This design was run with modified .lib files in place of the original ASAP7 PDK's. Gate delays, capacitances and power were changed (see the excerpt below), so these are not the results of the original ASAP7. The PDK's .lef, .gds and wire RC files are unchanged.

===== src/rtl/mem_access_unit.sv =====
// mem_access_unit: load/store controller between the execute stage and a
// word-addressed data memory. Byte and halfword stores are done by
// read-modify-write because the memory only writes whole words.
module mem_access_unit #(
  parameter int DEPTH = 32,
  parameter int IDX_W = 5
) (
  input  logic        clk,
  input  logic        rst_n,
  input  logic        req_valid,
  output logic        req_ready,
  input  logic        req_we,
  input  logic [1:0]  req_size,
  input  logic        req_unsigned,
  input  logic [31:0] req_addr,
  input  logic [31:0] req_wdata,
  output logic        resp_valid,
  input  logic        resp_ready,
  output logic [31:0] resp_rdata,
  output logic        resp_err,
  output logic        mem_ewr,
  output logic [31:0] mem_dir,
  output logic [31:0] mem_din,
  input  logic [31:0] mem_dout
);

  typedef enum logic [1:0] {
    IDLE  = 2'd0,
    READ  = 2'd1,
    WRITE = 2'd2,
    RESP  = 2'd3
  } state_t;

  state_t state, state_nxt;

  logic             accept;
  logic             req_err;
  logic             lat_we;
  logic [1:0]       lat_size;
  logic             lat_uns;
  logic [1:0]       lat_lo;
  logic [15:0]      lat_wdata;
  logic             lat_err;
  logic [31:0]      rd_word;
  logic [IDX_W-1:0] dir_q;
  logic [31:0]      din_q;
  logic [31:0]      merged;
  logic [7:0]       lane_byte;
  logic [15:0]      lane_half;
  logic [31:0]      load_fmt;

  assign accept    = (state == IDLE) && req_valid;
  assign req_ready = (state == IDLE);
  assign resp_valid = (state == RESP);
  assign mem_ewr   = (state == WRITE);
  assign mem_dir   = {{(32-IDX_W){1'b0}}, dir_q};
  assign mem_din   = din_q;

  // Classify the incoming request: reserved size, misalignment or out-of-range word
  always_comb begin
    req_err = 1'b0;
    case (req_size)
      2'b11:   req_err = 1'b1;
      2'b01:   if (req_addr[0]) req_err = 1'b1;
      2'b10:   if (req_addr[1:0] != 2'b00) req_err = 1'b1;
      default: req_err = 1'b0;
    endcase
    if (req_addr[31:2] >= 30'(DEPTH)) req_err = 1'b1;
  end

  // State register; an asynchronous reset aborts any transaction in flight
  always_ff @(posedge clk or negedge rst_n) begin
    if (!rst_n) state <= IDLE;
    else        state <= state_nxt;
  end

  // Next-state decode: word stores skip the read, partial stores read first
  always_comb begin
    state_nxt = state;
    case (state)
      IDLE: begin
        if (req_valid) begin
          if (req_err)                 state_nxt = RESP;
          else if (!req_we)            state_nxt = READ;
          else if (req_size == 2'b10)  state_nxt = WRITE;
          else                         state_nxt = READ;
        end
      end
      READ:    state_nxt = lat_we ? WRITE : RESP;
      WRITE:   state_nxt = RESP;
      RESP:    if (resp_ready) state_nxt = IDLE;
      default: state_nxt = IDLE;
    endcase
  end

  // Merge the new byte or halfword lane into the word being read
  always_comb begin
    merged = mem_dout;
    if (lat_size == 2'b00) merged[{lat_lo, 3'b000} +: 8] = lat_wdata[7:0];
    else                   merged[{lat_lo[1], 4'b0000} +: 16] = lat_wdata;
  end

  // Align the captured word and extend it for the requested load size
  always_comb begin
    lane_byte = rd_word[{lat_lo, 3'b000} +: 8];
    lane_half = rd_word[{lat_lo[1], 4'b0000} +: 16];
    case (lat_size)
      2'b00:   load_fmt = lat_uns ? {24'h0, lane_byte} : {{24{lane_byte[7]}}, lane_byte};
      2'b01:   load_fmt = lat_uns ? {16'h0, lane_half} : {{16{lane_half[15]}}, lane_half};
      default: load_fmt = rd_word;
    endcase
  end

  // Response data is only meaningful for successful loads while responding
  always_comb begin
    resp_rdata = 32'h0;
    resp_err   = 1'b0;
    if (state == RESP) begin
      resp_err = lat_err;
      if (!lat_err && !lat_we) resp_rdata = load_fmt;
    end
  end

  // Request latching, memory address/data registers and read capture
  always_ff @(posedge clk or negedge rst_n) begin
    if (!rst_n) begin
      lat_we    <= 1'b0;
      lat_size  <= 2'b00;
      lat_uns   <= 1'b0;
      lat_lo    <= 2'b00;
      lat_wdata <= 16'h0;
      lat_err   <= 1'b0;
      rd_word   <= 32'h0;
      dir_q     <= '0;
      din_q     <= 32'h0;
    end else begin
      if (accept) begin
        lat_we    <= req_we;
        lat_size  <= req_size;
        lat_uns   <= req_unsigned;
        lat_lo    <= req_addr[1:0];
        lat_wdata <= req_wdata[15:0];
        lat_err   <= req_err;
        dir_q     <= req_addr[IDX_W+1:2];
        din_q     <= (!req_err && req_we && req_size == 2'b10) ? req_wdata : 32'h0;
      end
      if (state == READ) begin
        rd_word <= mem_dout;
        if (lat_we) din_q <= merged;
      end
      if (state == WRITE) din_q <= 32'h0;
    end
  end

endmodule


===== config.mk =====
export PLATFORM = asap7
export DESIGN_NAME = mem_access_unit
export DESIGN_NICKNAME = d
export VERILOG_FILES = /design/src/rtl/mem_access_unit.sv
export SDC_FILE = /design/constraint.sdc
export NUM_CORES = 1
export LEC_CHECK = 0
export ABC_AREA = 1
export BC_NLDM_LIB_FILES = /design/modified/asap7sc7p5t_AO_RVT_FF_nldm_211120.lib /design/modified/asap7sc7p5t_INVBUF_RVT_FF_nldm_220122.lib /design/modified/asap7sc7p5t_OA_RVT_FF_nldm_211120.lib /design/modified/asap7sc7p5t_SIMPLE_RVT_FF_nldm_211120.lib /design/modified/asap7sc7p5t_SEQ_RVT_FF_nldm_220123.lib
export BUFFER_PORTS_ARGS = -buffer_cell BUFx4_ASAP7_75t_R
export CAP_MARGIN = 25
export CORE_UTILIZATION = 60
export CORNER = BC
export CTS_BUF_LIST = BUFx16f_ASAP7_75t_R
export DETAILED_ROUTE_END_ITERATION = 8
export PLACE_DENSITY = 0.85
export REMOVE_ABC_BUFFERS = 1
export SYNTH_ARGS = -nofsm -noshare
export SYNTH_HDL_FRONTEND = slang
export SYNTH_SLANG_ARGS = --single-unit

===== constraint.sdc =====
# times in ps, capacitances in fF
create_clock -name clk -period 290 [get_ports clk]
set_input_delay 14.5 -clock clk [delete_from_list [all_inputs] [get_ports clk]]
set_output_delay 14.5 -clock clk [all_outputs]
set_load 10 [all_outputs]

===== asap7_excerpts/config.mk =====
# From asap7/config.mk (excerpt)
# A value set with ?= is a default, which the design's own settings replace.
export DONT_USE_CELLS          = *x1p*_ASAP7* *xp*_ASAP7*
export DONT_USE_CELLS          += SDF* ICG*
export PLACE_DENSITY ?= 0.60
export MIN_ROUTING_LAYER       ?= M2
export MIN_CLK_ROUTING_LAYER   ?= M4
export MAX_ROUTING_LAYER       ?= M7

===== asap7_excerpts/tech.lef =====
# From asap7/lef/asap7_tech_1x_201209.lef (excerpt)
LAYER M2
  TYPE ROUTING ;
  DIRECTION HORIZONTAL ;
  WIDTH 0.018 ;
  PITCH 0.045 0.036 ;
END M2
LAYER M3
  TYPE ROUTING ;
  DIRECTION VERTICAL ;
  PITCH 0.036 ;
  WIDTH 0.018 ;
END M3
LAYER M4
  TYPE ROUTING ;
  DIRECTION HORIZONTAL ;
  PITCH 0.048 ;
  WIDTH 0.024 ;
END M4
LAYER M5
  TYPE ROUTING ;
  DIRECTION VERTICAL ;
  PITCH 0.048 ;
  WIDTH 0.024 ;
END M5
LAYER M6
  TYPE ROUTING ;
  DIRECTION HORIZONTAL ;
  PITCH 0.064 ;
  WIDTH 0.032 ;
END M6
LAYER M7
  TYPE ROUTING ;
  DIRECTION VERTICAL ;
  PITCH 0.064 ;
  WIDTH 0.032 ;
  TYPE ROUTING ;
  DIRECTION VERTICAL ;
END M7
# From asap7/lef/asap7sc7p5t_28_R_1x_220121a.lef (excerpt)
SITE asap7sc7p5t
  CLASS CORE ;
  SIZE 0.054 BY 0.270 ;
END asap7sc7p5t

===== asap7_excerpts/setRC.tcl =====
# From asap7/setRC.tcl (excerpt)
# Resistance in kohm and capacitance in fF, per um of wire. Final timing uses extracted values instead.
set_layer_rc -layer M2 -resistance 4.62311E-02 -capacitance 1.84542E-01
set_layer_rc -layer M3 -resistance 3.63251E-02 -capacitance 1.53955E-01
set_layer_rc -layer M4 -resistance 2.03083E-02 -capacitance 1.89434E-01
set_layer_rc -layer M5 -resistance 1.93005E-02 -capacitance 1.71593E-01
set_layer_rc -layer M6 -resistance 1.18619E-02 -capacitance 1.76146E-01
set_layer_rc -layer M7 -resistance 1.25311E-02 -capacitance 1.47030E-01
set_wire_rc -signal -resistance 3.23151E-02 -capacitance 1.73323E-01
set_wire_rc -clock -resistance 5.13971E-02 -capacitance 1.44549E-01

===== asap7_excerpts/modified/cells.lib =====
/* modified .lib: these are not the original PDK's values */
/* Excerpt of the modified library that the flow read. It holds, for a selection of cell families,
   the type with the most instances after synthesis of run 1. It also covers part of the worst setup
   path after synthesis of run 1. Some of that path's arcs have their delay table, with only the
   index points near the path's slews and loads. Where several tables fit an arc's edges, the
   slowest sets its delay; tables that set no delay on this path are left out. Further tables are
   examples, with their first few index points only. Units and nominal conditions, the same in each
   file, are given once. Everything else is left out. */
/* /design/modified/asap7sc7p5t_AO_RVT_FF_nldm_211120.lib (modified) */
library (asap7sc7p5t_AO_RVT_FF_nldm_211120) {
  delay_model : table_lookup;
  capacitive_load_unit (1,ff);
  leakage_power_unit : "1pW";
  time_unit : "1ps";
  voltage_unit : "1V";
  input_threshold_pct_fall : 50;
  input_threshold_pct_rise : 50;
  nom_voltage : 0.77;
  output_threshold_pct_fall : 50;
  output_threshold_pct_rise : 50;
  slew_lower_threshold_pct_fall : 10;
  slew_lower_threshold_pct_rise : 10;
  slew_upper_threshold_pct_fall : 90;
  slew_upper_threshold_pct_rise : 90;
  lu_table_template (delay_template_7x7_x1) {
    variable_1 : input_net_transition;
    variable_2 : total_output_net_capacitance;
  }
  power_lut_template (power_template_7x7_x1) {
    variable_1 : input_transition_time;
    variable_2 : total_output_net_capacitance;
  }
  cell (AO21x1_ASAP7_75t_R) {
    area : 0.08748;
    leakage_power () {
      value : 58.2307;
    }
    pin (Y) {
      direction : output;
      function : "(A1 * A2) + (B)";
      max_capacitance : 46.08;
      internal_power () {
        related_pin : "B";
        when : "(!A1 * !A2)";
        rise_power (power_template_7x7_x1) {
          index_1 ("5, 10, 20");
          index_2 ("0.72, 1.44");
          values ( \
            "0.0685097, 0.0717327", \
            "0.0652201, 0.0678722", \
            "0.063294, 0.0656981" \
          );
        }
      }
    }
    pin (A1) {
      direction : input;
      capacitance : 0.78741;
      rise_capacitance : 0.78741;
      fall_capacitance : 0.776728;
    }
    pin (A2) {
      direction : input;
      capacitance : 0.8054;
      rise_capacitance : 0.8054;
      fall_capacitance : 0.805181;
    }
    pin (B) {
      direction : input;
      capacitance : 0.805768;
      rise_capacitance : 0.796059;
      fall_capacitance : 0.805768;
    }
  }
  cell (AOI21x1_ASAP7_75t_R) {
    area : 0.11664;
    pin (Y) {
      direction : output;
      function : "(!A1 * !B) + (!A2 * !B)";
      max_capacitance : 23.04;
      timing () {
        related_pin : "B";
        timing_sense : negative_unate;
        timing_type : combinational;
        when : "(A1 * !A2)";
        cell_rise (delay_template_7x7_x1) {
          index_1 ("20, 40");
          index_2 ("5.76, 11.52");
          values ( \
            "19.9801, 31.4611", \
            "25.0184, 36.6057" \
          );
        }
      }
    }
    pin (A1) {
      direction : input;
      capacitance : 1.57453;
      rise_capacitance : 1.55357;
      fall_capacitance : 1.57453;
    }
    pin (A2) {
      direction : input;
      capacitance : 1.38401;
      rise_capacitance : 1.38283;
      fall_capacitance : 1.38401;
    }
    pin (B) {
      direction : input;
      capacitance : 1.57686;
      rise_capacitance : 1.57686;
      fall_capacitance : 1.5737;
    }
  }
}
/* /design/modified/asap7sc7p5t_INVBUF_RVT_FF_nldm_220122.lib (modified) */
library (asap7sc7p5t_INVBUF_RVT_FF_nldm_211120) {
  lu_table_template (delay_template_7x7_x1) {
    variable_1 : input_net_transition;
    variable_2 : total_output_net_capacitance;
  }
  cell (BUFx2_ASAP7_75t_R) {
    area : 0.0729;
    leakage_power () {
      value : 53.0569;
    }
    pin (Y) {
      direction : output;
      function : "A";
      max_capacitance : 92.16;
    }
    pin (A) {
      direction : input;
      capacitance : 0.698221;
      rise_capacitance : 0.698221;
      fall_capacitance : 0.697814;
    }
  }
  cell (BUFx3_ASAP7_75t_R) {
    area : 0.08748;
    pin (Y) {
      direction : output;
      function : "A";
      max_capacitance : 92.16;
      timing () {
        related_pin : "A";
        timing_sense : positive_unate;
        timing_type : combinational;
        cell_fall (delay_template_7x7_x1) {
          index_1 ("5, 10, 20");
          index_2 ("2.88, 5.76, 11.52, 23.04");
          values ( \
            "12.9586, 15.512, 20.0218, 28.5534", \
            "14.4768, 17.0238, 21.5354, 30.0799", \
            "17.3724, 19.9242, 24.4479, 32.9855" \
          );
        }
      }
    }
    pin (A) {
      direction : input;
      capacitance : 0.839151;
      rise_capacitance : 0.838973;
      fall_capacitance : 0.839151;
    }
  }
  cell (INVx1_ASAP7_75t_R) {
    area : 0.04374;
    leakage_power () {
      value : 14.6773;
    }
    pin (Y) {
      direction : output;
      function : "!A";
      max_capacitance : 46.08;
      timing () {
        related_pin : "A";
        timing_sense : negative_unate;
        timing_type : combinational;
        cell_fall (delay_template_7x7_x1) {
          index_1 ("20, 40");
          index_2 ("1.44, 2.88");
          values ( \
            "7.41695, 10.482", \
            "9.50219, 13.6468" \
          );
        }
      }
    }
    pin (A) {
      direction : input;
      capacitance : 0.840971;
      rise_capacitance : 0.840924;
      fall_capacitance : 0.840971;
    }
  }
}
/* /design/modified/asap7sc7p5t_OA_RVT_FF_nldm_211120.lib (modified) */
library (asap7sc7p5t_OA_RVT_FF_nldm_211120) {
  lu_table_template (delay_template_7x7_x1) {
    variable_1 : input_net_transition;
    variable_2 : total_output_net_capacitance;
  }
  power_lut_template (power_template_7x7_x1) {
    variable_1 : input_transition_time;
    variable_2 : total_output_net_capacitance;
  }
  cell (OA21x2_ASAP7_75t_R) {
    area : 0.10206;
    leakage_power () {
      value : 50.909;
    }
    pin (Y) {
      direction : output;
      function : "(A1 * B) + (A2 * B)";
      max_capacitance : 92.16;
      timing () {
        related_pin : "A1";
        timing_sense : positive_unate;
        timing_type : combinational;
        cell_rise (delay_template_7x7_x1) {
          index_1 ("5, 10, 20");
          index_2 ("1.44, 2.88, 5.76");
          values ( \
            "13.8865, 16.1333, 19.9819", \
            "15.184, 17.4314, 21.277", \
            "17.6718, 19.896, 23.7338" \
          );
        }
      }
      internal_power () {
        related_pin : "B";
        when : "(!A1 * A2)";
        rise_power (power_template_7x7_x1) {
          index_1 ("5, 10");
          index_2 ("1.44, 2.88, 5.76");
          values ( \
            "0.117183, 0.122606, 0.128649", \
            "0.113999, 0.119062, 0.125426" \
          );
        }
      }
    }
    pin (A1) {
      direction : input;
      capacitance : 0.77913;
      rise_capacitance : 0.768751;
      fall_capacitance : 0.77913;
    }
    pin (A2) {
      direction : input;
      capacitance : 0.817097;
      rise_capacitance : 0.817097;
      fall_capacitance : 0.81701;
    }
    pin (B) {
      direction : input;
      capacitance : 0.801764;
      rise_capacitance : 0.801764;
      fall_capacitance : 0.792858;
    }
  }
}
/* /design/modified/asap7sc7p5t_SIMPLE_RVT_FF_nldm_211120.lib (modified) */
library (asap7sc7p5t_SIMPLE_RVT_FF_nldm_250407) {
  lu_table_template (delay_template_7x7) {
    variable_1 : input_net_transition;
    variable_2 : total_output_net_capacitance;
  }
  cell (AND2x2_ASAP7_75t_R) {
    area : 0.08748;
    cell_leakage_power : 63.0588;
    leakage_power () {
      value : 63.0588;
    }
    pin (Y) {
      direction : output;
      function : "(A * B)";
      max_capacitance : 92.16;
    }
    pin (A) {
      direction : input;
      capacitance : 0.718219;
      rise_capacitance : 0.718219;
      fall_capacitance : 0.70388;
    }
    pin (B) {
      direction : input;
      capacitance : 0.732804;
      rise_capacitance : 0.731697;
      fall_capacitance : 0.732804;
    }
  }
  cell (AND3x1_ASAP7_75t_R) {
    area : 0.08748;
    pin (Y) {
      direction : output;
      function : "(A * B * C)";
      max_capacitance : 46.08;
      timing () {
        related_pin : "A";
        timing_sense : positive_unate;
        timing_type : combinational;
        cell_rise (delay_template_7x7) {
          index_1 ("80, 160");
          index_2 ("2.88, 5.76, 11.52");
          values ( \
            "35.9818, 44.2832, 60.0869", \
            "43.1452, 51.4345, 67.1047" \
          );
        }
      }
    }
    pin (A) {
      direction : input;
      capacitance : 0.829719;
      rise_capacitance : 0.828576;
      fall_capacitance : 0.829719;
    }
    pin (B) {
      direction : input;
      capacitance : 0.777808;
      rise_capacitance : 0.777808;
      fall_capacitance : 0.763621;
    }
    pin (C) {
      direction : input;
      capacitance : 0.81968;
      rise_capacitance : 0.81968;
      fall_capacitance : 0.804517;
    }
  }
  cell (NAND2x1_ASAP7_75t_R) {
    area : 0.08748;
    cell_leakage_power : 48.195;
    leakage_power () {
      value : 48.195;
    }
    pin (Y) {
      direction : output;
      function : "(!A) + (!B)";
      max_capacitance : 46.08;
      timing () {
        related_pin : "A";
        timing_sense : negative_unate;
        timing_type : combinational;
        cell_rise (delay_template_7x7) {
          index_1 ("5, 10, 20");
          index_2 ("0.72, 1.44, 2.88");
          values ( \
            "7.98759, 10.0499, 14.0588", \
            "9.6758, 11.7504, 15.7866", \
            "12.6631, 15.1316, 19.3269" \
          );
        }
      }
    }
    pin (A) {
      direction : input;
      capacitance : 1.24083;
      rise_capacitance : 1.24083;
      fall_capacitance : 1.20211;
    }
    pin (B) {
      direction : input;
      capacitance : 1.24263;
      rise_capacitance : 1.24078;
      fall_capacitance : 1.24263;
    }
  }
  cell (NOR2x1_ASAP7_75t_R) {
    area : 0.08748;
    cell_leakage_power : 20.6428;
    leakage_power () {
      value : 20.6428;
    }
    pin (Y) {
      direction : output;
      function : "(!A * !B)";
      max_capacitance : 46.08;
      timing () {
        related_pin : "B";
        timing_sense : negative_unate;
        timing_type : combinational;
        cell_rise (delay_template_7x7) {
          index_1 ("20, 40");
          index_2 ("11.52, 23.04");
          values ( \
            "39.0411, 68.8093", \
            "45.5671, 75.2808" \
          );
        }
      }
    }
    pin (A) {
      direction : input;
      capacitance : 1.10033;
      rise_capacitance : 1.06328;
      fall_capacitance : 1.10033;
    }
    pin (B) {
      direction : input;
      capacitance : 1.11523;
      rise_capacitance : 1.11523;
      fall_capacitance : 1.11325;
    }
  }
  cell (OR4x1_ASAP7_75t_R) {
    area : 0.10206;
    cell_leakage_power : 40.2912;
    leakage_power () {
      value : 40.2912;
    }
    pin (Y) {
      direction : output;
      function : "(A) + (B) + (C) + (D)";
      max_capacitance : 46.08;
      timing () {
        related_pin : "A";
        timing_sense : positive_unate;
        timing_type : combinational;
        cell_rise (delay_template_7x7) {
          index_1 ("5, 10");
          index_2 ("0.72, 1.44, 2.88");
          values ( \
            "6.7463, 8.13923, 10.7516", \
            "7.71023, 9.10483, 11.7248" \
          );
        }
      }
    }
    pin (A) {
      direction : input;
      capacitance : 0.827732;
      rise_capacitance : 0.827732;
      fall_capacitance : 0.825779;
    }
    pin (B) {
      direction : input;
      capacitance : 0.773193;
      rise_capacitance : 0.758701;
      fall_capacitance : 0.773193;
    }
    pin (C) {
      direction : input;
      capacitance : 0.771541;
      rise_capacitance : 0.755579;
      fall_capacitance : 0.771541;
    }
    pin (D) {
      direction : input;
      capacitance : 0.794358;
      rise_capacitance : 0.777004;
      fall_capacitance : 0.794358;
    }
  }
  cell (TIEHIx1_ASAP7_75t_R) {
    area : 0.04374;
    cell_leakage_power : 0.67458;
    leakage_power () {
      value : 0.67458;
    }
    pin (H) {
      direction : output;
      function : "1";
    }
  }
}
/* /design/modified/asap7sc7p5t_SEQ_RVT_FF_nldm_220123.lib (modified) */
library (asap7sc7p5t_SEQ_RVT_FF_nldm_220123) {
  lu_table_template (delay_template_7x7) {
    variable_1 : input_net_transition;
    variable_2 : total_output_net_capacitance;
  }
  power_lut_template (passive_power_template_7x1) {
    variable_1 : input_transition_time;
  }
  cell (DFFASRHQNx1_ASAP7_75t_R) {
    area : 0.37908;
    leakage_power () {
      value : 154.444;
    }
    pin (QN) {
      direction : output;
      function : "IQN";
      max_capacitance : 46.08;
      timing () {
        related_pin : "CLK";
        timing_sense : non_unate;
        timing_type : rising_edge;
        cell_fall (delay_template_7x7) {
          index_1 ("5, 10");
          index_2 ("2.88, 5.76, 11.52");
          values ( \
            "44.8863, 54.1343, 69.0487", \
            "46.3627, 55.6079, 70.5217" \
          );
        }
      }
    }
    pin (CLK) {
      direction : input;
      capacitance : 0.493089;
      rise_capacitance : 0.493089;
      fall_capacitance : 0.492899;
      internal_power () {
        when : "(!D * !RESETN * !SETN * !QN)";
        rise_power (passive_power_template_7x1) {
          index_1 ("5, 10, 20");
          values ( \
            "0.30774, 0.303287, 0.298974" \
          );
        }
      }
    }
    pin (D) {
      direction : input;
      capacitance : 0.61096;
      rise_capacitance : 0.61096;
      fall_capacitance : 0.608101;
    }
    pin (RESETN) {
      direction : input;
      capacitance : 0.786851;
      rise_capacitance : 0.786851;
      fall_capacitance : 0.784297;
    }
    pin (SETN) {
      direction : input;
      capacitance : 1.14117;
      rise_capacitance : 1.13887;
      fall_capacitance : 1.14117;
    }
    ff (IQN,IQNN) {
      clear : "!SETN";
      clocked_on : "CLK";
      next_state : "!D";
      preset : "!RESETN";
    }
  }
}

Results with the modified .lib:
# Word-level counts from Yosys, hierarchy flattened
# Index checks and enable logic that the tools add are counted.
# totals
ff_bits,94
input_bits,104
output_inout_bits,100
wordCells,64
# op_classes
n_addsub,2
n_lt_le_gt_ge,1
eq_ne,9
n_shift,6
muxes,25
reduce_logical,11
# op_table
op,n
32-bit 2-to-1 mux,10
32-bit bitwise mux,2
32-bit case mux with 2 select lines,1
16-bit by 7-bit variable shift with 32-bit output (first input constant),1
8-bit by 7-bit variable shift with 32-bit output (first input constant),1
16-bit by 7-bit variable part select with 32-bit output,1
32-bit by 6-bit variable part select with 16-bit output,1
32-bit by 6-bit variable part select with 8-bit output,1
8-bit by 7-bit variable part select with 32-bit output,1
30-bit by 6-bit greater-or-equal comparator with 1-bit output (second input constant),1
5-bit negation with 7-bit output,2
2-bit 2-to-1 mux,5
2-bit equality test (second input constant),4
2-bit case mux with 4 select lines,1
2-bit by 1-bit equality test with 1-bit output (second input constant),3
1-bit 2-to-1 mux,5
1-bit logical AND,4
2-bit logical NOT,2
1-bit logical NOT,3
1-bit case mux with 3 select lines,1
2-bit by 1-bit != test with 1-bit output (second input constant),1
2-bit != test (second input constant),1
2-bit AND reduction,1
2-bit nonzero test,1

# Logic depth before layout (Yosys ltp)
# Gate-level depths: netlist of run 1.
# logic_depth
depth_word,12
mapped_depth,10
mapped_depth_nobuf,8

# Worst setup path before layout of run 1
# Ideal clock, no wire load.
# synth_path
kind,register -> output
from,register state[0]
to,output resp_rdata[21]
t_arrival_ps,217.4
t_required_ps,275.5
slack_ps,58.1
stages_incl_launch_ff,7
n_path_buf,2
cell_sequence,DFFASRHQNx1 -> NOR2x1 -> AND3x1 -> INVx1 -> BUFx3 -> BUFx3 -> AOI21x1
# synth_between
elab_chain_len,2
# synth_rtl
item,line_no,text
start: declaration,34,"state_t state, state_nxt;"
start signal: assignment,74,else state <= state_nxt;
2-bit equality test,n/a,
net resp_valid,17,"output logic resp_valid,"
32-bit 2-to-1 mux,118,if (state == RESP) begin
end: declaration,19,"output logic [31:0] resp_rdata,"
# The timed path passes the listed nets, and every way through them passes these cells.

# Worst setup path after layout of run 1
# layout_path
from,register lat_lo[1]
to,output resp_rdata[9]
# layout_between
elab_chain_len,5
elab_cells_between_ends,7
cone_classes,2 x shift; 5 x mux
# layout_rtl
item,line_no,text
start: declaration,41,logic [1:0] lat_lo;
start signal: assignment,141,lat_lo <= req_addr[1:0];
32-bit by 6-bit variable part select with 16-bit output or 32-bit by 6-bit variable part select with 8-bit output (tied branches),"106, 105",
"32-bit 2-to-1 mux, on equally long branches","109, 108",
32-bit case mux with 2 select lines (*),107,case (lat_size)
32-bit 2-to-1 mux (*),120,if (!lat_err && !lat_we) resp_rdata = load_fmt;
32-bit 2-to-1 mux (*),118,
# Every way passes the cells marked *; elsewhere a longest branch is shown, timed or not.

# Cells and area after synthesis of run 1, for the excerpt's cell types
# synth_cells_by_type
cell_type,n,area_um2
AO21x1,149,13.035
DFFASRHQNx1,94,35.634
INVx1,93,4.068
BUFx2,80,5.832
AOI21x1,79,9.215
OA21x2,76,7.757
NOR2x1,75,6.561
NAND2x1,64,5.599
OR4x1,34,3.470
AND2x2,11,0.962
AND3x1,11,0.962
BUFx3,6,0.525
TIEHIx1,1,0.044
types not in the excerpt (20),97,11.022
all cells,870,104.684

# Slew, load and delay along the worst setup path after synthesis of run 1
# Ideal clock, no wire load.
# synth_launch
kind,register -> output
launch_clk_at_ps,0.0
# synth_arcs
cell_type,arc,edges,input_transition_ps,load_cap_fF,arc_delay_ps,t_out_ps
DFFASRHQNx1,CLK->QN,rise->fall,0.0,3.82,46.4,46.4
NOR2x1,B->Y,fall->rise,30.0,14.11,49.0,95.4
AND3x1,A->Y,rise->rise,86.0,3.25,37.6,133.0
INVx1,A->Y,rise->fall,25.1,1.54,8.2,141.2
BUFx3,A->Y,fall->fall,9.9,8.86,19.4,160.6
BUFx3,A->Y,fall->fall,16.6,15.74,26.6,187.2
AOI21x1,B->Y,fall->rise,27.1,10.00,30.3,217.4
# synth_path_end
t_arrival_ps,217.4
t_required_ps,275.5
slack_ps,58.1

Results with the modified .lib:
==> results.ini, run 1 <==
[timing]
hold_ws_ps = 2.06
post-route-period-util_pct = 97.6
maxSlewViolCount = 0
final.setup_skew_ps = 3.04
setup_viol = 0
slew-limit-headroom_pct = 33.6
rsz0062_at_grt = no
tightestPinTransition_ps = 212
setup_ws_ps = 7.00
finalCriticalPeriod_ps = 283
finalHoldViolCount = 0
fmax_ghz = 3.53

[clock_network]
insertion_delay_ps = 38
tritoncts = built
cts-buffers-inserted = 9
ctsRootBufferMaster = BUFx16f
clk_pin_slew_worst_paths_ps = 9
ctsLongestPathBuffers = 2
cts.sinks = 94
cts_max_level = 3

[yosys]
ys_ff_latch = 94
ys_seq_area_share_pct = 34.0
syn_inst = 870
yosys_warnings = 1
syn_avg_cell_area_um2 = 0.120
ys_types = 33
syn_area_um2 = 105

[cells_and_area]
design_area_um2 = 134
fin_nets = 1268
final_cell_count_no_fill = 1264
final_cell_mix = BUFx4, AO21x1, INVx1
antennaDiodeCount = 0
area_growth_pct = 27.6
drive_above_1_share_pct = 34.1
mostFrequentLayoutCell = BUFx4

[critical_path]
r2r_cells = 8
critPathCaptureType = output port
slowest_delay_ps = 50
cp.depth = 7
cp.required_ps = 276
cp_cell_sequence = INVx3 > NOR2x2 > AO22x2 > OA21x2 > NAND2x1 > AOI21x1 > BUFx4
critPathTopFamily = simple AND/OR/NAND/NOR gates
cp_max_fo = 17
cp-start-kind = flip-flop
critPathSlowestCell = DFFASRHQNx1
critPathKind = flip-flop to output port
cp_data_arrival_time_ps = 269
crit_buf_inv = 2

[routing]
viasPerCell = 7.08
drt-initial-drc-count = 155
routed_wl_mm = 2.70
ant_nets = 0
wl_per_cell_um = 2.14
drt_first_pass_iters = 4
vias = 8947
route.detailed.drc = 0

[worst_hold_path]
hp-class = primary input to asynchronous set/reset pin

[power_and_ir_drop]
p_leak_nw = 45.4
ir_worst_vdd_uv = 9660
p_per_area_mw_per_mm2 = 27600

[grt]
grt_max_degree = 95
grtUsageTotal_pct = 14.3
gr-total-overflow = 0
grt_pass1_wl_mm = 4.23
grt_pass1_vias = 8416

[placed_design]
place_ws_ps = 35.7
placed_cell_area_um2 = 126
dp.final_hpwl_mm = 1.93
port_buffers = 176
place_inst = 1196
place_congestion = 0.605

[run]
maxCapViolCount = 0

[floorplan]
core_um2 = 171
fp.dieH_um = 15.2
start_util_pct = 61.3
die_x_um = 15.2
pin_count = 204
core.rowCount = 48
dieArea_um2 = 231

[outcome]
status = finished clean

metrics by stage:
| stage | setup TNS [ps] | util (%) | total power, W |
|---|---|---|---|
| global placement | 0 | 74.0 | 0.00325 |
| CTS | 0 | 78.0 | 0.00367 |
| detailed placement | 0 | 74.0 | 0.00327 |
| floorplan | -14832 | - | 0.00289 |
| global route | 0 | 78.2 | 0.00381 |
| finish | 0 | 78.2 | 0.00369 |
cells in the mapped netlist (all sizes together):
master	n	share of area, %
AOI21	79	8.8
OA21	76	7.4
BUF	89	6.6
OAI22	1	0.14
AND3	11	0.92
AOI22	5	0.70
OAI21	37	4.1
OR2	31	2.6
OA22	2	0.28
INV	96	4.2
NAND3	1	0.15
DFFASRHQN	94	34
NAND2	65	5.5
AO21	149	12
AOI221	1	0.19
AND2	11	0.92
TIELO	1	0.042
AO32	3	0.33
AO22	2	0.26
OR4	34	3.3
OR3	2	0.17
NOR2	79	6.8
TIEHI	1	0.042
sequential cells by signal, summed over array words and instances, names as in the netlist:
signal and flops:
lat_err 1, dir_q 5, lat_lo 2, mem_din 32, state 2, lat_uns 1, lat_wdata 16, lat_size 2
lat_we 1, rd_word 32
worst register-to-register path, stage by stage (launching register included):
cell and delay (ps):
DFFASRHQNx1 47, BUFx3 28, NAND2x2 22, INVx2 7, BUFx3 36, AO21x1 39, AND2x2 15, AO21x1 16
AOI21x1 9
path summary, 6_finish.rpt:
check | end | slack (ps) | from
worst max-delay path | resp_rdata[9] | 7 | lat_lo[1]
worst min-delay path | dir_q[0] | 2 | rst_n
worst max register to register | mem_din[22] | 58 | lat_size[1]
worst min register to register | lat_wdata[9] | 42 | lat_wdata[9]
max in group asynchronous | mem_din[10] | 224 | rst_n
min in group clk | mem_din[22] | 3 | req_wdata[22]
cells by family after synthesis:
logic type / count (synthesis) / share of synthesized area [%]
AO/OA/AOI/OAI: 355 / 34.7
flip-flops: 94 / 34.0
AND/OR/NAND/NOR: 234 / 20.4
other: 2 / 0.0836
buffers and inverters: 185 / 10.8
repair_timing:
action	4_1_cts	5_1_grt
hold endpoints to repair	50	2
setup buffers	0	1
hold buffers	50	1
resized for setup	2	0
pin swaps	0	1
setup endpoints to repair	11	11
routing by layer:
layer | track usage [%] | vias to the layer above | wire length (um)
M3 | 29.9 | 796 | 1340
M5 | 3.95 | 0 | 101
M7 | 0 | - | 0
M2 | 31.8 | 4684 | 857
M1 | - | 3347 | -
M4 | 4.38 | 120 | 401
M6 | 0 | 0 | 0
report_power, final:
| part | switching (W) | internal, W |
|---|---|---|
| sequential | 0.000261 | 0.000710 |
| combinational | 0.00171 | 0.000624 |
| clock | 0.000208 | 0.000180 |
| total | 0.00218 | 0.00151 |
area by class of cell:
type	instances	area, um2
tie cells	121	5.29
well taps	96	2.80
inverters	96	4.34
flip-flops and latches	94	35.6
multi-input cells	589	57.8
fillers	917	37.1
clock buffers	9	2.89
clock inverters	6	0.335
repair buffers	253	24.5
(Power assumes the default switching activity.)
==> inputs of run 2 (changes only) <==
Settings changed: CORE_UTILIZATION 60 to 55, PLACE_DENSITY 0.85 to 0.79, REMOVE_ABC_BUFFERS 1 to not set.
Clock period 290 ps to 320 ps, I/O delays scaled along.
Results with the modified .lib:
==> run 2 against run 1 <==
The run now ends with negative hold slack unresolved. Register-to-register slack better by 27 ps. Sequential power is 7.7% lower. Largest cell class unchanged. First-iteration DRC count is 23% higher. Non-clock buffer count is 10 lower.
==> results.ini, run 2 (synthesis results as in run 1) <==
[power_and_ir_drop]
netSwitchingPower_w = 0.00196  ; -9.8%
p_leak_nw = 44.8  ; -1.4%
p_clk_share_pct = 10.7  ; +0.2 points
pwr-share-comb_pct = 62.3  ; -0.9 points
seq_power_share_pct = 26.9  ; +0.6 points
p_int_w = 0.00136  ; -9.9%
ir_worst_vdd_uv = 9890  ; +2.4%
sw_frac_of_total_pct = 59.0  ; about the same
p_per_area_mw_per_mm2 = 25100  ; -9.3%

[cells_and_area]
fin_nets = 1258  ; -0.79%
area_growth_pct = 26.9
final_cell_mix = BUFx4, AO21x1, INVx1
mostFrequentLayoutCell = BUFx4
final_cell_count_no_fill = 1259  ; -0.40%
drive_above_1_share_pct = 33.4  ; -0.68 points
antennaDiodeCount = 0  ; unchanged

[routing]
drt_first_pass_iters = 4  ; unchanged
wl_per_cell_um = 2.11  ; -1.3%
drt-initial-drc-count = 191  ; +23%
viasPerCell = 7.04  ; -0.57%
vias = 8861  ; -0.96%
routed_wl_mm = 2.66  ; -1.7%
ant_nets = 0  ; unchanged
route.detailed.drc = 0  ; unchanged

[critical_path]
crit_buf_inv = 3  ; +1
critPathKind = flip-flop to output port
cp_max_fo = 53  ; +36
slowest_delay_ps = 49  ; about the same
critPathSlowestCell = DFFASRHQNx1
cp_cell_sequence = BUFx6f > NOR2x2 > AO22x1 > OA21x2 > OAI21x1 > BUFx3 > AOI21x1 > BUFx4
critPathTopFamily = buffers and inverters
cp.required_ps = 304  ; +28 ps
critPathCaptureType = output port
cp_data_arrival_time_ps = 288  ; +20 ps
cp-start-kind = flip-flop

[timing]
finalCriticalPeriod_ps = 304
setup_viol = 0  ; unchanged
maxSlewViolCount = 0  ; unchanged
slew-limit-headroom_pct = 27.6  ; -6.0 points
final.setup_skew_ps = 3.76  ; +0.721 ps
finalHoldViolCount = 6  ; +6
tightestPinTransition_ps = 232  ; +19.1 ps
hold_ws_ps = -7.49  ; -9.55 ps
setup_tns_ps = 0  ; unchanged
fmax_ghz = 3.29
rsz0062_at_grt = no
post-route-period-util_pct = 95.1

[clock_network]
insertion_delay_ps = 38  ; about the same
tritoncts = built
clk_pin_slew_worst_paths_ps = 9  ; about the same
cts_max_level = 3  ; unchanged
ctsRootBufferMaster = BUFx16f
cts_setup_buffers = 0  ; unchanged
cts-buffers-inserted = 9  ; unchanged
holdBufCountCts = 49  ; -2.0%
ctsLongestPathBuffers = 2  ; unchanged
cts.sinks = 94  ; unchanged
cts_resized = 0  ; -2

[floorplan]
start_util_pct = 56.3  ; -5.0 points
fp.dieH_um = 15.8  ; +3.9%
die_x_um = 15.8  ; +3.9%
dieArea_um2 = 250  ; +7.9%
core_um2 = 186  ; +8.9%
pin_count = 204  ; unchanged
core.rowCount = 50  ; +4.2%

[worst_hold_path]
hp-class = primary input to asynchronous set/reset pin

[run]
maxCapViolCount = 0  ; unchanged

[outcome]
violations = negative hold slack
status = finished, violations left

[placed_design]
port_buffers = 176  ; unchanged
dp.final_hpwl_mm = 2.00  ; +3.9%
place_inst = 1193  ; -0.25%
place_congestion = 0.586  ; -3.3%

[grt]
grt_pass1_wl_mm = 4.16  ; -1.6%
grt_max_degree = 95  ; unchanged
grt_pass1_vias = 8105  ; -3.7%
grtUsageTotal_pct = 13.1  ; -1.3 points
gr-total-overflow = 0  ; unchanged

[run 2: changes by cell type in the layout (fill, tap and decap cells not counted), sizes merged]
| cell | previous run | this run |
|---|---|---|
| BUF | 262 | 252 |
| INV | 102 | 103 |
[run 2: per-stage QoR]
step           instance area (um2)  total power (W)  worst slack [ps]  utilization [%]  hold WS [ps]
2_1_floorplan                  110          0.00263              86.6                -        -0.227
3_3_place_gp                   126          0.00293              62.8             67.6          34.5
3_5_place_dp                   126          0.00295              60.0             67.6          34.8
4_1_cts                        133          0.00332              19.4             71.3          2.22
5_1_grt                        133          0.00344              8.30             71.5         0.602
6_report                       133          0.00333              15.8             71.5         -7.49
[run 2: power by group through the flow]
| stage | Clock, W | Combinational [W] | Sequential (W) |
|---|---|---|---|
| 2_1_floorplan | 0 | 0.00179 | 0.000837 |
| 3_5_place_dp | 0 | 0.00205 | 0.000897 |
| 6_report | 0.000358 | 0.00207 | 0.000896 |
| 4_1_cts | 0.000359 | 0.00206 | 0.000892 |
| 3_3_place_gp | 0 | 0.00204 | 0.000896 |
| 5_1_grt | 0.000374 | 0.00216 | 0.000906 |
[run 2: final timing paths]
path / startpoint / end / slack, ps / cells after the start
min reg2reg: dir_q[4] / dir_q[4] / 42 / 2
min in group clk: req_addr[3] / dir_q[1] / 4 / 3
max in group asynchronous: rst_n / rd_word[17] / 256 / 1
max: lat_lo[1] / resp_rdata[23] / 16 / 8
max reg2reg: state[1] / mem_din[31] / 86 / 8
min: rst_n / mem_din[9] / -7 / 1
[run 2: routing by layer]
layer	wire length (um)	GRT usage, %
M7	0	0
M6	0	0
M5	117	3.82
M4	334	3.53
M3	1280	26.0
M2	924	30.6
[run 2: final cells by class]
class,count,area (um2)
Clock buffer,9,2.89
Inverter,96,4.34
Multi-Input combinational cell,589,57.8
Clock inverter,7,0.423
Tap cell,100,2.92
Tie cell,121,5.29
Sequential cell,94,35.6
Timing Repair Buffer,243,23.6
Fill cell,1090,53.0
==> inputs of run 3 (changes only) <==
Settings changed: ABC_AREA 1 to not set, CORE_UTILIZATION 55 to 54.
Results with the modified .lib:
==> run 3 against run 2 <==
Utilization grew 0.38 points. Sequential share of layout area grew 3.5 points. Sequential power rose by 0.4%. Total power is 12% lower. Critical path type unchanged. Combinational power shrank 20%. Highest routed layer is now M6. The run still ends with negative hold slack unresolved. Setup slack better by 14 ps. Via count decreased by 11%. Area after synthesis down 14%. Non-clock buffer count decreased by 10.
==> results.ini, run 3 <==
[clock_network]
cts_max_level = 3  ; unchanged
clk_pin_slew_worst_paths_ps = 10  ; about the same
insertion_delay_ps = 39  ; about the same
cts_setup_buffers = 0  ; unchanged
cts-buffers-inserted = 9  ; unchanged
tritoncts = built
cts.sinks = 94  ; unchanged
ctsRootBufferMaster = BUFx16f
ctsLongestPathBuffers = 2  ; unchanged

[yosys]
yosys-top-cells-area = DFFASRHQNx1, AO21x1, NOR2x1, BUFx2, OA21x2
syn_inst = 702  ; -19%
syn_avg_cell_area_um2 = 0.129  ; +7.2%
yosysMostFrequentCell = AO21x1
synthSimpleGateAreaFrac_pct = 21.1  ; +0.63 points
yosys.area.top_type = DFFASRHQNx1
ys_types = 32  ; -3.0%
synth_top_area_share_pct = 39.4  ; +5.3 points
async_flop_share_pct = 100  ; unchanged
yosys.area_share.adder_pct = 0  ; unchanged
synth_xor_area_share_pct = 0  ; unchanged
ys_seq_area_share_pct = 39.4  ; +5.3 points
synth_comb_area_leader = compound AO/OA/AOI/OAI gates
yosys_warnings = 1  ; unchanged
ys_ff_latch = 94  ; unchanged
synth_compound_area_share_pct = 28.9  ; -5.8 points
ys_top_cells_by_count = AO21x1, DFFASRHQNx1, BUFx2
syn_area_um2 = 90.5  ; -14%
synth_top_flop_cell = DFFASRHQNx1

[cells_and_area]
final_cell_count_no_fill = 1077  ; -14%
antennaDiodeCount = 0  ; unchanged
final_cell_mix = BUFx4, AO21x1, DFFASRHQNx1, TIEHIx1, NOR2x1
fin_nets = 1082  ; -14%
area_growth_pct = 30.0
drive_above_1_share_pct = 39.1  ; +5.7 points
fin_util_pct = 71.8  ; +0.38 points
mostFrequentLayoutCell = BUFx4

[critical_path]
cp_data_arrival_time_ps = 274  ; -14 ps
cp.required_ps = 304  ; about the same
cp-start-kind = flip-flop
critPathKind = flip-flop to output port
critPathCaptureType = output port
cp_max_fo = 16  ; -70%

[outcome]
status = finished, violations left
violations = negative hold slack

[grt]
grt_pass1_vias = 7150  ; -12%
grtUsageTotal_pct = 13.5  ; +0.43 points
grt_pass1_wl_mm = 3.85  ; -7.4%
gr-total-overflow = 0  ; unchanged
grt_max_degree = 95  ; unchanged

[routing]
viasPerCell = 7.34  ; +4.3%
vias = 7908  ; -11%
route.detailed.drc = 0  ; unchanged
drt-initial-drc-count = 514  ; +170%
drt_first_pass_iters = 4  ; unchanged
ant_nets = 0  ; unchanged
routed_wl_mm = 2.52  ; -5.3%
wl_per_cell_um = 2.34  ; +11%

[floorplan]
dieArea_um2 = 223  ; -10%
die_x_um = 14.9  ; -5.4%
fp.dieH_um = 14.9  ; -5.4%
core.rowCount = 47  ; -6.0%
core_um2 = 164  ; -12%
start_util_pct = 55.3  ; -1.0 points
pin_count = 204  ; unchanged

[timing]
finalCriticalPeriod_ps = 290  ; -13.9 ps
final.setup_skew_ps = 4.40  ; +0.638 ps
post-route-period-util_pct = 90.7  ; -4.4 points
maxSlewViolCount = 0  ; unchanged
hold_ws_ps = -5.87  ; +1.62 ps
setup_viol = 0  ; unchanged
rsz0062_at_grt = no
fmax_ghz = 3.45  ; +4.8%
finalHoldViolCount = 3  ; -3
tightestPinTransition_ps = 236  ; +4.07 ps
slew-limit-headroom_pct = 26.4  ; -1.3 points
setup_tns_ps = 0  ; unchanged

[power_and_ir_drop]
total_power_w = 0.00294  ; -12%
p_per_area_mw_per_mm2 = 25000  ; -0.31%
ir_worst_vdd_uv = 7870  ; -20%
p_leak_nw = 40.5  ; -9.5%

[placed_design]
dp.final_hpwl_mm = 1.91  ; -4.7%
place_inst = 1018  ; -15%
place_congestion = 0.593  ; +1.3%
port_buffers = 176  ; unchanged

[run]
maxCapViolCount = 0  ; unchanged

[worst_hold_path]
hp-class = primary input to asynchronous set/reset pin

==> run 3: final cells by class <==
type / instances / area (um2)
Fill cell: 848 / 46.1
Timing Repair Buffer: 233 / 22.4
Tap cell: 94 / 2.74
Sequential cell: 94 / 35.6
Clock buffer: 11 / 3.53
Clock inverter: 5 / 0.262
Inverter: 58 / 2.54
Tie cell: 121 / 5.29
Multi-Input combinational cell: 461 / 45.2
==> run 3: cell families (layout without fill, tap and decap cells) <==
group | count (synthesis) | in the layout
flip-flops | 94 | 94
AND/OR/NAND/NOR | 210 | 210
other | 2 | 121
buffers and inverters | 145 | 307
AO/OA/AOI/OAI | 251 | 251
==> run 3: final timing paths <==
check	startpoint	to	slack [ps]	depth (start not counted)
worst max-delay path	lat_size[0]	resp_rdata[4]	30	6
worst min-delay path	rst_n	rd_word[31]	-6	1
worst max register to register	lat_size[1]	mem_din[20]	53	6
worst min register to register	lat_err	lat_err	41	1
max in group asynchronous	rst_n	mem_din[5]	258	1
min in group clk	req_wdata[2]	lat_wdata[2]	3	3
==> run 3: report_power, final <==
group | switching, W | internal [W]
Clock | 0.000194 | 0.000197
Sequential | 0.000245 | 0.000654
Combinational | 0.00117 | 0.000479
==> run 3: stage by stage <==
stage	setup slack [ps]	instance area (um2)
2_1_floorplan	117	95.7
3_3_place_gp	58.5	111
4_1_cts	33.0	118
6_report	29.7	118
3_5_place_dp	53.6	111
5_1_grt	23.3	118
==> run 3: layer usage <==
layer | wire (um) | GRT usage (%) | share of wire, %
M2 | 838 | 30.5 | 33
M3 | 1230 | 27.2 | 49
M4 | 341 | 4.26 | 14
M5 | 99 | 3.93 | 3.9
M6 | 3 | 0 | 0.12
M7 | 0 | 0 | 0
==> run 3: timing repair <==
action                                 CTS  global route
setup endpoints to repair                0             0
hold buffers                            43             0
endpoints found under the hold margin   43             0
resized for setup                        0             0
==> run 3: critical path, stage by stage, from the launching register on <==
cell	delay, ps
DFFASRHQNx1	45
AND2x4	31
NAND2x2	40
NAND3x2	45
OA222x2	34
NOR2x1	8
BUFx4	25
